===== src/rtl/btn_pkg.sv =====
// Shared types and defaults for the push-button conditioner.
package btn_pkg;

  typedef enum logic [1:0] {
    ST_LO  = 2'd0,
    CHK_HI = 2'd1,
    ST_HI  = 2'd2,
    CHK_LO = 2'd3
  } btn_state_e;

  localparam int DEBOUNCE_CYC_DEF = 1_250_000;
  localparam int LONG_CYC_DEF     = 125_000_000;

  // Counter width that stays legal when the terminal count is 1.
  function automatic int cnt_w(input int n);
    return (n > 1) ? $clog2(n) : 1;
  endfunction

endpackage


===== src/rtl/btn_debounce_ch.sv =====
// One button channel: 2-flop synchroniser, debounce FSM and, when
// BTN_LONG_PRESS_EN is defined, the long-press hold counter.
module btn_debounce_ch
  import btn_pkg::*;
#(
  parameter int DEBOUNCE_CYC = DEBOUNCE_CYC_DEF,
  parameter int LONG_CYC     = LONG_CYC_DEF
) (
  input  logic sys_clk_125,
  input  logic rst_n,
  input  logic btn,
  output logic btn_level,
  output logic btn_press,
  output logic btn_release,
  output logic btn_long
);

  localparam int CW = cnt_w(DEBOUNCE_CYC);
  localparam logic [CW-1:0] DB_LAST = CW'(DEBOUNCE_CYC - 1);

  btn_state_e    state_q, state_d;
  logic [CW-1:0] db_cnt_q, db_cnt_d;
  logic          sync1_q, sync2_q;
  logic          level_q, level_d;
  logic          press_q, press_d;
  logic          release_q, release_d;

  always_ff @(posedge sys_clk_125 or negedge rst_n) begin
    if (!rst_n) begin
      sync1_q   <= 1'b0;
      sync2_q   <= 1'b0;
      state_q   <= ST_LO;
      db_cnt_q  <= '0;
      level_q   <= 1'b0;
      press_q   <= 1'b0;
      release_q <= 1'b0;
    end else begin
      sync1_q   <= btn;
      sync2_q   <= sync1_q;
      state_q   <= state_d;
      db_cnt_q  <= db_cnt_d;
      level_q   <= level_d;
      press_q   <= press_d;
      release_q <= release_d;
    end
  end

  // Counter is compared before incrementing, so it never exceeds DB_LAST.
  always_comb begin
    state_d   = state_q;
    db_cnt_d  = db_cnt_q;
    level_d   = level_q;
    press_d   = 1'b0;
    release_d = 1'b0;
    unique case (state_q)
      ST_LO: begin
        if (sync2_q) begin
          state_d  = CHK_HI;
          db_cnt_d = '0;
        end
      end
      CHK_HI: begin
        if (!sync2_q) begin
          state_d = ST_LO;
        end else if (db_cnt_q == DB_LAST) begin
          state_d = ST_HI;
          level_d = 1'b1;
          press_d = 1'b1;
        end else begin
          db_cnt_d = db_cnt_q + 1'b1;
        end
      end
      ST_HI: begin
        if (!sync2_q) begin
          state_d  = CHK_LO;
          db_cnt_d = '0;
        end
      end
      CHK_LO: begin
        if (sync2_q) begin
          state_d = ST_HI;
        end else if (db_cnt_q == DB_LAST) begin
          state_d   = ST_LO;
          level_d   = 1'b0;
          release_d = 1'b1;
        end else begin
          db_cnt_d = db_cnt_q + 1'b1;
        end
      end
      default: state_d = ST_LO;
    endcase
  end

  assign btn_level   = level_q;
  assign btn_press   = press_q;
  assign btn_release = release_q;

`ifdef BTN_LONG_PRESS_EN
  localparam int HW = cnt_w(LONG_CYC);
  localparam logic [HW-1:0] HOLD_LAST = HW'(LONG_CYC - 1);

  logic [HW-1:0] hold_cnt_q, hold_cnt_d;
  logic          long_done_q, long_done_d;
  logic          long_q, long_d;

  always_ff @(posedge sys_clk_125 or negedge rst_n) begin
    if (!rst_n) begin
      hold_cnt_q  <= '0;
      long_done_q <= 1'b0;
      long_q      <= 1'b0;
    end else begin
      hold_cnt_q  <= hold_cnt_d;
      long_done_q <= long_done_d;
      long_q      <= long_d;
    end
  end

  // A release accepted on the terminal cycle wins over the long pulse.
  always_comb begin
    hold_cnt_d  = hold_cnt_q;
    long_done_d = long_done_q;
    long_d      = 1'b0;
    if (state_d == ST_LO) begin
      hold_cnt_d  = '0;
      long_done_d = 1'b0;
    end else if (press_d) begin
      hold_cnt_d  = '0;
      long_done_d = 1'b0;
    end else if ((state_q == ST_HI || state_q == CHK_LO) && !long_done_q) begin
      if (hold_cnt_q == HOLD_LAST) begin
        long_d      = 1'b1;
        long_done_d = 1'b1;
      end else begin
        hold_cnt_d = hold_cnt_q + 1'b1;
      end
    end
  end

  assign btn_long = long_q;
`else
  logic unused_long_cfg;
  assign unused_long_cfg = (LONG_CYC != 0);
  assign btn_long        = 1'b0;
`endif

endmodule


===== src/rtl/btn_conditioner.sv =====
// Push-button conditioner: N_BTN independent debounce channels.
// Long-press pulses are compiled in only when BTN_LONG_PRESS_EN is defined.
module btn_conditioner
  import btn_pkg::*;
#(
  parameter int N_BTN        = 4,
  parameter int DEBOUNCE_CYC = DEBOUNCE_CYC_DEF,
  parameter int LONG_CYC     = LONG_CYC_DEF
) (
  input  logic             sys_clk_125,
  input  logic             rst_n,
  input  logic [N_BTN-1:0] btn,
  output logic [N_BTN-1:0] btn_level,
  output logic [N_BTN-1:0] btn_press,
  output logic [N_BTN-1:0] btn_release,
  output logic [N_BTN-1:0] btn_long
);

  for (genvar gi = 0; gi < N_BTN; gi++) begin : g_ch
    btn_debounce_ch #(
      .DEBOUNCE_CYC (DEBOUNCE_CYC),
      .LONG_CYC     (LONG_CYC)
    ) u_ch (
      .sys_clk_125 (sys_clk_125),
      .rst_n       (rst_n),
      .btn         (btn[gi]),
      .btn_level   (btn_level[gi]),
      .btn_press   (btn_press[gi]),
      .btn_release (btn_release[gi]),
      .btn_long    (btn_long[gi])
    );
  end

endmodule

===== config.mk =====
export PLATFORM = asap7
export DESIGN_NAME = btn_conditioner
export DESIGN_NICKNAME = d
export VERILOG_FILES = /design/src/rtl/btn_pkg.sv /design/src/rtl/btn_debounce_ch.sv /design/src/rtl/btn_conditioner.sv
export SDC_FILE = /design/constraint.sdc
export NUM_CORES = 1
export LEC_CHECK = 0
export BUFFER_PORTS_ARGS = -buffer_cell BUFx4_ASAP7_75t_R
export CAP_MARGIN = 20
export CELL_PAD_IN_SITES_DETAIL_PLACEMENT = 1
export CELL_PAD_IN_SITES_GLOBAL_PLACEMENT = 1
export CORE_MARGIN = 1.2
export CORE_UTILIZATION = 45
export CORNER = TC
export CTS_CLUSTER_DIAMETER = 50
export DETAILED_ROUTE_END_ITERATION = 8
export PLACE_DENSITY_LB_ADDON = 0.1
export SLEW_MARGIN = 20
export SYNTH_ARGS = -nofsm -noshare
export SYNTH_HDL_FRONTEND = slang
export SYNTH_SLANG_ARGS = --single-unit

===== constraint.sdc =====
# times in ps, capacitances in fF
create_clock -name sys_clk_125 -period 560 [get_ports sys_clk_125]
set_input_delay 56 -clock sys_clk_125 [delete_from_list [all_inputs] [get_ports sys_clk_125]]
set_output_delay 56 -clock sys_clk_125 [all_outputs]
set_load 3 [all_outputs]

---- Word-level counts from Yosys, hierarchy flattened ----
Index checks and enable logic that the tools add are counted.
word-level totals
  bits in registers ....................... 112
cells by class
  add/subtract/negate cells ............... 4
  equal/unequal tests ..................... 48
  multiplexer cells ....................... 92
  reduce and logical (&&, ||, !) cells .... 20
operators by type and width
  operator                                                         number
  21-bit two-way mux                                               20
  21-bit one-hot mux with 4 select lines                           4
  21-bit by 1-bit adder with 21-bit output, second input constant  4
  21-bit == test, second input constant                            4
  2-bit two-way mux                                                24
  1-bit two-way mux                                                36
  2-bit by 1-bit != test with 1-bit output, second input constant  16
  2-bit one-hot mux with 4 select lines                            4
  4-bit AND reduction                                              8
  5-bit AND reduction                                              4
  2-bit == test, second input constant                             8
  2-bit != test, second input constant                             8
  3-bit by 1-bit != test with 1-bit output, second input constant  4
  3-bit != test, second input constant                             4
  2-bit by 1-bit == test with 1-bit output, second input constant  4
  2-bit zero test                                                  4
  1-bit one-hot mux with 2 select lines                            4
  2-bit nonzero test                                               4

---- Logic depth before layout (Yosys ltp) ----
Gate-level depths: netlist of run 1.
  depth after elaboration ................. 4
  gate-level depth with buffers ........... 9

---- Modules after synthesis ----
Synthesis of run 1 repeated with hierarchy kept, for this count alone.
second synthesis, totals
  cell total of the unflattened synthesis .. 700
  area, all modules ....................... 100.048 sq um
by module, submodules not included
  module                              times used  cells an instance  area an instance (sq um)  sequential area each (sq um)
  btn_debounce_ch (g_ch[0].u_ch ...)  3           173                24.917                    10.614
  btn_debounce_ch (g_ch[3].u_ch)      1           181                25.296                    10.614

---- Least setup slack after synthesis of run 1 ----
No wires, ideal clock.
  path type ............................... flip-flop to flip-flop
  from .................................... reg g_ch[3].u_ch.db_cnt_q[6]
  to ...................................... reg g_ch[3].u_ch.db_cnt_q[20]
  library setup time ...................... 27.0 ps
  data arrival time ....................... 317.1 ps
  data required time ...................... 533.0 ps
  setup slack ............................. 215.9 ps
  cell stages (with the launch flop) ...... 6
  clock period less this slack ............ 344.1 ps
  cells stage by stage .................... DFFASRHQNx1 OR5x1 OR3x1 OR5x1 OR5x1 NAND3x1
between the ends
  word-level cells in the longest chain between the ends .. 4
ends and longest elaborated chain
  element                                                                            RTL line                                      text
  start: declaration                                                                 btn_debounce_ch.sv:22                         logic [CW-1:0] db_cnt_q, db_cnt_d;
  start signal: assignment                                                           btn_debounce_ch.sv:41                         db_cnt_q <= db_cnt_d;
  21-bit by 1-bit adder with 21-bit output / 21-bit == test (equally long branches)  --
  21-bit two-way mux (*)                                                             btn_debounce_ch.sv:65, btn_debounce_ch.sv:82
  21-bit two-way mux (on tied branches)                                              btn_debounce_ch.sv:80, btn_debounce_ch.sv:63
  21-bit one-hot mux with 4 select lines (*)                                         btn_debounce_ch.sv:55                         unique case (state_q)
Every way passes the cells marked *; elsewhere a longest branch is shown, timed or not. The select of a mux whose other input is x is not followed.
A chain may end at the register's enable or synchronous reset.

---- Worst setup path in the final report of run 1 ----
  from .................................... reg g_ch[1].u_ch.state_q[0]
  to ...................................... reg g_ch[1].u_ch.db_cnt_q[11]
between the ends
  word-level cells in the longest chain between the ends .. 3
ends and longest elaborated chain
  element                                                                                            RTL line               text
  start: declaration                                                                                 btn_debounce_ch.sv:21  btn_state_e state_q, state_d;
  start signal: assignment                                                                           btn_debounce_ch.sv:40  state_q <= state_d;
  2-bit == test (tied with other cells)                                                              btn_debounce_ch.sv:55
  2-bit != test (no source line) / 2-bit by 1-bit != test with 1-bit output (equally long branches)  --
  4-bit AND reduction (no source line)                                                               --
  end signal: assignment                                                                             btn_debounce_ch.sv:41
  end: declaration                                                                                   btn_debounce_ch.sv:22
Several ways; a longest one is shown, not always the timed one.

==> impl_results.md, run 1 <==
- Outcome: complete, no violations
- Max frequency: 2.40 GHz
- Worst-case reg-to-reg path depth: 5
- CP endpoint kind: flip-flop
- Worst path max stage delay: 108 ps
- Sequential area share after synthesis: 42.9%
- Crit-path most repeated cell: AND4x1
- N_diodes: 0
- DP HPWL: 1390 um
- Fin. max-slew vios: 0
- Final instance area: 107 um^2
- GRT Total Usage: 8.16%
- Least-Margin Pin Slew: 160 ps
- Multi-input logic area: 47.9 um^2
- TritonCTS Sinks: 112
- Sum Neg Setup Slack: 0 ps
- Vias in the first global route: 6,511
- Top FF cell, synth: DFFASRHQNx1
- Setup-failing EPs final: 0
- Final worst-path cycle share: 74.5%
- First DRT Iteration DRCs: 140
- CP Max Fanout: 19
- Die span in x: 17.2 um
- Critical Path Stages: 5
- Final min period: 417 ps
- First-pass GRT wire length: 3250 um
- Maximum VDD drop: 1140 uV
- CTS tree: built
- Ratio of cells with drive above 1 in the final layout: 17.8%
- TritonCTS Buffers: 9
- Layout area overhead: 8.40%
- Ys async rst share: 100%
- Post-DR wirelength/cell: 2.17 um
- Number of synthesis warnings: 1
- CORE AREA: 215 um^2
- CP Buf/Inv Count: 1
- Slew HR: 49.9%
- Synth Register Bits: 112
- Final hold violation count: 0
- Type of the worst min-delay path: in2reg
- Final antenna-violating net count: 0
- CTS clk-pin slew, worst paths: 33 ps
- H-Tree Depth: 3
- IO buf count: 17
- Later-pin clock latency in the skew report: 70 ps
- Avg Cell Area, Syn: 0.140 um^2
- Setup Fix Bufs, Post-CTS: 0
- Clock skew: 5.86 ps
- Vias/cell: 7.58
- Critical path class: reg2reg
- Total iterations of the first detailed-routing run: 4
- Hold Path Depth: 2
- GP Congestion: 0.577
- Max clock buf depth: 2
- Most frequent cells in the layout: 112 x DFFASRHQNx1, 112 x TIEHIx1, 94 x INVx1
- Post-Syn Area: 98.9 um^2
- Row cnt: 54
- Power Density: 2920 nW/um^2
- Crit path cell chain: INVx1 > AND4x1 > AND4x1 > OR3x1 > OA211x2
- MaxCap Viol Count: 0
- Die Ht: 17.2 um
- Filler cell count: 1,445
- Post-synth top area share: 42.9%
- Slowest CP cell: DFFASRHQNx1
- Cells after Synth: 704
- Ports: 22
- Post-synthesis cell type count: 43
- Gr ovfl total: 0
- Fin Hold WS: 7.02 ps
- Top delay family on crit path: simple AND/OR/NAND/NOR gates
- RSZ-0062 raised after global routing: false
- DIE AREA: 297 um^2
- Root buf cell: BUFx4
- Leakage power: 71.9 nW
- Worst endpoint required time: 612 ps
- CP arrival: 469 ps
- Area contributors post-synth: DFFASRHQNx1 43%, OR3x1 5.7%, AND3x1 4.2%
- # resized after CTS: 0
- DRC: 0
- Cell Area, Placed: 104 um^2
- Total number of vias: 6,940
- Total wire length: 1980 um
- Startpoint types: flip-flop
- Largest net degree at the start of global routing: 91
- Initial Util: 46.0%
- FF+latch area: 42.5 um^2
- Top cell type by total area after synthesis: DFFASRHQNx1
- # nets final: 809
cell usage after synthesis (15+ instances only):
cell type    number
AND2x2           18
AND3x1           48
AND4x1           24
AND5x1           18
AO21x1           15
BUFx2            47
DFFASRHQNx1     112
INVx1            94
NAND2x1          38
NOR2x1           31
OA21x2           18
OR2x2            17
OR3x1            64
OR4x1            39
OR5x1            16
layout make-up:
cell class,count,share of cell area (%)
Tap cell,108,2.94
Tie cell,116,4.73
Multi-Input combinational cell,443,44.7
Clock buffer,11,0.993
Clock inverter,4,0.354
Inverter,94,3.84
Timing Repair Buffer,27,2.88
Sequential cell,112,39.6
path summary, 6_finish.rpt:
kind	from	to	slack (ps)
setup reg to reg	g_ch[1].u_ch.state_q[0]$_DFFE_PN0P_	g_ch[1].u_ch.db_cnt_q[11]$_DFFE_PN0P_	143
hold reg to reg	g_ch[1].u_ch.sync1_q$_DFF_PN0_	g_ch[1].u_ch.sync2_q$_DFF_PN0_	46
max in group asynchronous	rst_n	g_ch[2].u_ch.db_cnt_q[8]$_DFFE_PN0P_	455
min in group asynchronous	rst_n	g_ch[0].u_ch.db_cnt_q[9]$_DFFE_PN0P_	16
setup / recovery	g_ch[1].u_ch.state_q[0]$_DFFE_PN0P_	g_ch[1].u_ch.db_cnt_q[11]$_DFFE_PN0P_	143
hold / removal	btn[2]	g_ch[2].u_ch.sync1_q$_DFF_PN0_	7
routing by layer:
| layer | track usage (%) | routed length [um] | part of all wire (%) |
|---|---|---|---|
| M7 | 0 | 0 | 0 |
| M6 | 0 | 0 | 0 |
| M5 | 1.63 | 26 | 1.3 |
| M4 | 1.12 | 109 | 5.5 |
| M3 | 17.3 | 1060 | 53 |
| M2 | 19.5 | 791 | 40 |
logic make-up (layout without fill, tap and decap cells):
family | after synthesis | in the layout | share of synthesized area [%]
other | 2 | 116 | 0.0885
and+or+nand+nor | 335 | 335 | 32.9
AOI/OAI and AO/OA | 99 | 99 | 14.1
xor gates and xnor gates | 9 | 9 | 1.46
DFF | 112 | 112 | 42.9
buffers and inverters | 147 | 136 | 8.57
per-stage QoR:
| stage | setup WS (ps) | instances | power [mW] | utilization [%] |
|---|---|---|---|---|
| floorplan | 216 | 818 | 0.191 | - |
| global placement | 164 | 891 | 0.196 | 48.6 |
| detailed placement | 153 | 891 | 0.197 | 48.6 |
| CTS | 147 | 910 | 0.313 | 49.4 |
| global route | 132 | 915 | 0.326 | 49.9 |
| finish | 143 | 915 | 0.313 | 49.9 |
sequential cells by signal (all words and copies together) (netlist names):
signal	flops
g_ch.u_ch.sync2_q	4
g_ch.u_ch.btn_release	4
g_ch.u_ch.state_q	8
g_ch.u_ch.btn_press	4
g_ch.u_ch.db_cnt_q	84
g_ch.u_ch.btn_level	4
g_ch.u_ch.sync1_q	4
worst reg2reg max path: cells and delay by family (launching register included):
family | cells | stage delay, ps
simple gates | 3 | 193
flops | 1 | 108
buf+inv | 1 | 66
compound gates | 1 | 32
power by group:
part	switching, mW	total (mW)	internal [mW]
Combinational	0.0253	0.0395	0.0142
Sequential	0.0103	0.156	0.145
Clock	0.0805	0.118	0.0370
repair_timing:
action	CTS	global route
hold buffers	4	3
endpoints found under the setup margin	0	0
endpoints found under the hold margin	4	7
Note: power is estimated with default switching activity, not from simulation.
==> run 2, diff against run 1 <==
clock period = 360 ps   (was 560 ps; I/O delays follow)
==> run 2 against run 1 <==
  * Critical path type unchanged
  * Non-clock buffer count rose by 39
  * Critical path depth unchanged
  * Via count rose by 1.9%
  * Critical endpoint is now g_ch[3].u_ch.db_cnt_q[20]$_DFFE_PN0P_
  * Core utilization grew 1.6 points
  * Clock power up 75%
  * Sequential power grew 51%
  * Worst setup slack worse by 120 ps
==> impl_results.md, run 2 (synthesis gave the netlist of run 1 again) <==
- Outcome: complete, no violations
- CP endpoint kind: flip-flop
- Max reg flops: 84
- Power Density: 4680 nW/um^2
- Critical path class: reg2reg
- Biggest regs: g_ch.u_ch.db_cnt_q (84), g_ch.u_ch.state_q (8)
- Least-Margin Pin Slew: 145 ps
- Psw: 0.188 mW
- IO buf count: 17
- Largest net degree at the start of global routing: 56
- CP Max Fanout: 5
- CORE AREA: 215 um^2
- DRC: 0
- Final worst setup slack: 24.1 ps
- Most frequent cells in the layout: 112 x DFFASRHQNx1, 112 x TIEHIx1, 94 x INVx1
- Total iterations of the first detailed-routing run: 4
- CTS clk-pin slew, worst paths: 34 ps
- Setup slack at placement: 25.0 ps
- Setup slack, reg-to-reg: 24 ps
- GP Congestion: 0.588
- TritonCTS Sinks: 112
- Vias in the first global route: 6,843
- Clock power share: 39.9%
- Flop pwr share: 45.5%
- Sum Neg Setup Slack: 0 ps
- Die Ht: 17.2 um
- CTS tree: built
- TritonCTS Buffers: 9
- Row cnt: 54
- Die span in x: 17.2 um
- Root buf cell: BUFx4
- N_diodes: 0
- Initial Util: 46.0%
- CP arrival: 386 ps
- Filler cell count: 1,496
- MaxCap Viol Count: 0
- Type of the worst min-delay path: in2reg
- Final worst-path cycle share: 93.3%
- Post-DR wirelength/cell: 2.14 um
- Slowest CP cell: DFFASRHQNx1
- Total number of vias: 7,071
- Startpoint types: flip-flop
- Most flop-heavy register: g_ch.u_ch.db_cnt_q
- Gr ovfl total: 0
- First DRT Iteration DRCs: 177
- Ports: 22
- RSZ-0062 raised after global routing: false
- Max frequency: 2.98 GHz
- First-pass GRT wire length: 3330 um
- Crit-path most repeated cell: OR5x1
- Worst path max stage delay: 79 ps
- Ratio of cells with drive above 1 in the final layout: 21.7%
- DIE AREA: 297 um^2
- Later-pin clock latency in the skew report: 71 ps
- Final antenna-violating net count: 0
- Fin. max-slew vios: 0
- Worst endpoint required time: 410 ps
- Setup-failing EPs final: 0
- Max clock buf depth: 2
- Fin Hold WS: 3.64 ps
- Sw Share: 36.3%
- # resized after CTS: 0
- Vias/cell: 7.40
- # nets final: 848
- H-Tree Depth: 3
- Int Pwr: 0.330 mW
- Layout area overhead: 11.9%
- DP HPWL: 1480 um
- Final min period: 336 ps
- GRT Total Usage: 8.39%
- Combinational Power Share: 14.6%
- Slew HR: 54.7%
- Maximum VDD drop: 1830 uV
- Total wire length: 2040 um
- Clock skew: 7.26 ps
- Crit path cell chain: OR5x1 > OR3x1 > OR5x1 > OR5x1 > NAND3x1
- Leakage power: 77.6 nW
- Final hold violation count: 0
[run 2: changes by cell type in the layout (fill, tap and decap cells not counted), sizes merged]
| cell | delta |
|---|---|
| CKINVDC | +1 |
| BUF | +40 |
| INV | -1 |
[run 2: layout make-up]
cell class	instances	area, um^2	area share, %
Sequential cell	112	42.5	38.4
Inverter	94	4.11	3.72
Multi-Input combinational cell	443	47.9	43.3
Clock inverter	4	0.627	0.567
Tap cell	108	3.15	2.85
Tie cell	116	5.07	4.59
Clock buffer	12	1.37	1.24
Timing Repair Buffer	66	5.95	5.38
[run 2: power by group through the flow]
stage / registers [mW] / logic [mW] / clock network (mW)
final: 0.236 / 0.0755 / 0.206
after global routing: 0.236 / 0.0804 / 0.221
after CTS: 0.236 / 0.0746 / 0.211
after detailed placement: 0.243 / 0.0727 / 0
after global placement: 0.243 / 0.0713 / 0
after floorplan: 0.245 / 0.0522 / 0
[run 2: final timing paths]
path,start,endpoint,cells after the start
hold / removal,btn[3],g_ch[3].u_ch.sync1_q$_DFF_PN0_,3
hold reg to reg,g_ch[1].u_ch.sync1_q$_DFF_PN0_,g_ch[1].u_ch.sync2_q$_DFF_PN0_,1
min in group asynchronous,rst_n,g_ch[0].u_ch.db_cnt_q[10]$_DFFE_PN0P_,3
setup / recovery,g_ch[3].u_ch.db_cnt_q[2]$_DFFE_PN0P_,g_ch[3].u_ch.db_cnt_q[20]$_DFFE_PN0P_,5
setup reg to reg,g_ch[3].u_ch.db_cnt_q[2]$_DFFE_PN0P_,g_ch[3].u_ch.db_cnt_q[20]$_DFFE_PN0P_,5
max in group asynchronous,rst_n,g_ch[3].u_ch.db_cnt_q[14]$_DFFE_PN0P_,4
[run 2: repair_timing]
item,in CTS,in global routing
setup buffers,0,0
hold endpoints to repair,57,5
hold buffers,9,4
[run 2: per-layer routing]
| metal | wire [um] | vias up | GRT usage [%] |
|---|---|---|---|
| M3 | 1090 | 297 | 18.4 |
| M7 | 0 | - | 0 |
| M1 | - | 2650 | - |
| M5 | 29 | 0 | 1.77 |
| M6 | 0 | 0 | 0 |
| M2 | 803 | 4093 | 19.3 |
| M4 | 114 | 31 | 1.19 |
[run 2: metrics by stage]
stage / utilization (%) / area [um^2] / power, mW / instances
floorplan: - / 104 / 0.297 / 818
global placement: 50.1 / 108 / 0.314 / 926
detailed placement: 50.1 / 108 / 0.316 / 926
CTS: 51.3 / 110 / 0.521 / 951
global route: 51.5 / 111 / 0.538 / 955
finish: 51.5 / 111 / 0.517 / 955
[run 2: critical path, delay by kind of cell (launching register included)]
family / cells / cell delay [ps]
AND/OR/NAND/NOR: 5 / 238
flip-flops: 1 / 79
==> run 3, diff against run 2 <==
ABC_AREA = 1   (was unset)
==> run 3 against run 2 <==
  * Clock skew decreased by 0.68 ps
  * Clock-buffer cell count decreased by 1
  * Sequential power increased by 2%
  * Largest power group unchanged
  * Synthesized cell count increased by 29%
  * First-iteration DRC count decreased by 18%
  * Worst setup slack improved by 13 ps
  * Combinational power increased by 15%
  * Via count increased by 4.7%
  * Area after synthesis increased by 20%
==> impl_results.md, run 3 <==
- Outcome: complete, no violations
- Multi-input logic area: 66.1 um^2
- Worst endpoint required time: 412 ps
- DIE AREA: 348 um^2
- DRC: 0
- Crit path cell chain: NOR2x1 > NAND2x2 > INVx2 > NAND2x2 > NOR2x2 > NAND2x2 > NAND2x2 > BUFx6f > OAI21x1
- Biggest regs: g_ch.u_ch.db_cnt_q (84), g_ch.u_ch.state_q (8)
- Later-pin clock latency in the skew report: 71 ps
- Ratio of cells with drive above 1 in the final layout: 17.7%
- FF+latch area: 42.5 um^2
- Clock power share: 38.0%
- Synth Register Bits: 112
- Layout area overhead: 8.20%
- Top cell type by total area after synthesis: DFFASRHQNx1
- TritonCTS Sinks: 112
- Int Pwr: 0.317 mW
- Combinational Power Share: 16.5%
- TritonCTS Buffers: 9
- Filler cell count: 1,786
- Area contributors post-synth: DFFASRHQNx1 36%, OAI21x1 11%, NAND2x1 10%
- Largest net degree at the start of global routing: 59
- Total iterations of the first detailed-routing run: 3
- Type of the worst min-delay path: in2async
- Setup slack, reg-to-reg: 37 ps
- Worst-case reg-to-reg path depth: 9
- Final worst-path cycle share: 89.7%
- Number of synthesis warnings: 1
- Flop pwr share: 45.5%
- Max frequency: 3.10 GHz
- H-Tree Depth: 3
- Initial Util: 46.0%
- Slowest CP cell: DFFASRHQNx1
- CP endpoint kind: flip-flop
- RSZ-0062 raised after global routing: false
- Die Ht: 18.6 um
- Crit-path most repeated cell: NAND2x2
- Top FF cell, synth: DFFASRHQNx1
- Worst reg2reg endpoint: g_ch[0].u_ch.db_cnt_q[15]$_DFFE_PN0P_
- Leakage power: 93.1 nW
- Post-synthesis cell type count: 36
- N_diodes: 0
- Max reg flops: 84
- Max clock buf depth: 2
- Gr ovfl total: 0
- GRT Total Usage: 7.50%
- First DRT Iteration DRCs: 145
- Sequential area share after synthesis: 35.7%
- Post-synth top area share: 35.7%
- Clock skew: 6.58 ps
- Least-Margin Pin Slew: 150 ps
- CTS tree: built
- Ports: 22
- Critical path class: reg2reg
- Startpoint types: flip-flop
- Vias/cell: 6.44
- Psw: 0.210 mW
- Maximum VDD drop: 1560 uV
- Sum Neg Setup Slack: 0 ps
- Vias in the first global route: 7,171
- Most flop-heavy register: g_ch.u_ch.db_cnt_q
- Final instance area: 129 um^2
- GP Congestion: 0.561
- Synth cell count leaders: 138 x NAND2x1, 120 x INVx1, 117 x OAI21x1
- Fin. max-slew vios: 0
- CORE AREA: 258 um^2
- Commonest non-fill, non-tap cell in the layout: NAND2x1
- Post-DR wirelength/cell: 1.77 um
- Power Density: 4100 nW/um^2
- Total wire length: 2030 um
- Worst path max stage delay: 82 ps
- IO buf count: 17
- Cells after Synth: 905
- Final antenna-violating net count: 0
- Total number of vias: 7,401
- # nets final: 1,032
- Post-Syn Area: 119 um^2
- DP HPWL: 1490 um
- Setup-failing EPs final: 0
- Avg Cell Area, Syn: 0.131 um^2
- Final hold violation count: 0
- MaxCap Viol Count: 0
- RR Startpoint: g_ch[0].u_ch.db_cnt_q[3]$_DFFE_PN0P_
- Row cnt: 59
- Sw Share: 39.8%
- First-pass GRT wire length: 3470 um
- Most common cell in the netlist: NAND2x1
- Final min period: 323 ps
- CTS clk-pin slew, worst paths: 34 ps
- Slew HR: 53.2%
- Cell Area, Placed: 126 um^2
- Ys async rst share: 100%
- Die span in x: 18.6 um
- Most frequent cells in the layout: 138 x NAND2x1, 120 x INVx1, 117 x OAI21x1
- CP Max Fanout: 24
- Setup Fix Bufs, Post-CTS: 0
- CP arrival: 375 ps
- Root buf cell: BUFx4
[run 3: power groups by stage]
stage	sequential (mW)	clock, mW	combinational, mW
2_1_floorplan	0.246	0	0.0744
3_3_place_gp	0.248	0	0.0854
3_5_place_dp	0.248	0	0.0858
4_1_cts	0.240	0.205	0.0875
5_1_grt	0.241	0.215	0.0929
6_report	0.240	0.200	0.0871
[run 3: per-stage QoR]
step | setup slack, ps | hold slack [ps] | total power, mW | utilization (%) | instances
4_1_cts | 43.8 | 0.567 | 0.532 | 49.8 | 1148
5_1_grt | 30.0 | 0.534 | 0.549 | 49.8 | 1149
6_report | 37.1 | 3.06 | 0.528 | 49.8 | 1149
3_5_place_dp | 46.6 | 47.3 | 0.334 | 48.8 | 1123
3_3_place_gp | 50.2 | 47.4 | 0.334 | 48.8 | 1123
2_1_floorplan | 71.7 | 14.8 | 0.320 | - | 1019
[run 3: routing by layer]
metal  track usage (%)  vias to the layer above  wire length [um]
M4                1.27                       18                73
M3                15.1                      165              1010
M7                   0                        -                 0
M6                   0                        0                 0
M5                1.40                        0                25
M2                18.8                     4247               925
M1                   -                     2971                 -
[run 3: critical path, delay by kind of cell, from the launching register on]
kind	cells	cell delay [ps]
flip-flops	1	82
AO/OA/AOI/OAI	1	26
buffers and inverters	2	46
AND/OR/NAND/NOR	6	127
[run 3: cell families (layout without fill, tap and decap cells)]
group / Yosys count / in the layout / share of synthesized area, %
and+or+nand+nor: 395 / 395 / 32.9
AOI/OAI and AO/OA: 195 / 195 / 18.6
buffers and inverters: 170 / 182 / 8.53
DFF: 112 / 112 / 35.7
xor gates and xnor gates: 31 / 31 / 4.19
other: 2 / 116 / 0.0736
[run 3: worst max path at each step]
stage	end	slack, ps	startpoint	cells past startpoint
floorplan	g_ch[1].u_ch.db_cnt_q[10]$_DFFE_PN0P_	72	g_ch[1].u_ch.state_q[0]$_DFFE_PN0P_	7
global placement	g_ch[0].u_ch.db_cnt_q[20]$_DFFE_PN0P_	50	g_ch[0].u_ch.db_cnt_q[0]$_DFFE_PN0P_	9
detailed placement	g_ch[0].u_ch.db_cnt_q[20]$_DFFE_PN0P_	47	g_ch[0].u_ch.db_cnt_q[3]$_DFFE_PN0P_	9
CTS	g_ch[3].u_ch.state_q[1]$_DFFE_PN0P_	44	g_ch[3].u_ch.db_cnt_q[17]$_DFFE_PN0P_	8
global route	g_ch[0].u_ch.db_cnt_q[15]$_DFFE_PN0P_	30	g_ch[0].u_ch.db_cnt_q[3]$_DFFE_PN0P_	9
finish	g_ch[0].u_ch.db_cnt_q[15]$_DFFE_PN0P_	37	g_ch[0].u_ch.db_cnt_q[3]$_DFFE_PN0P_	9
[run 3: final cells by class]
type | count | share of cell area [%]
multi-input cells | 621 | 51.4
flip-flops and latches | 112 | 33.0
inverters | 126 | 4.44
tie cells | 116 | 3.95
repair buffers | 40 | 3.03
well taps | 118 | 2.68
clock buffers | 11 | 0.907
clock inverters | 5 | 0.533
[run 3: repair_timing]
action,in CTS,in global routing
hold buffers,9,1
resized for setup,0,0
setup endpoints to repair,0,0
endpoints found under the hold margin,61,1
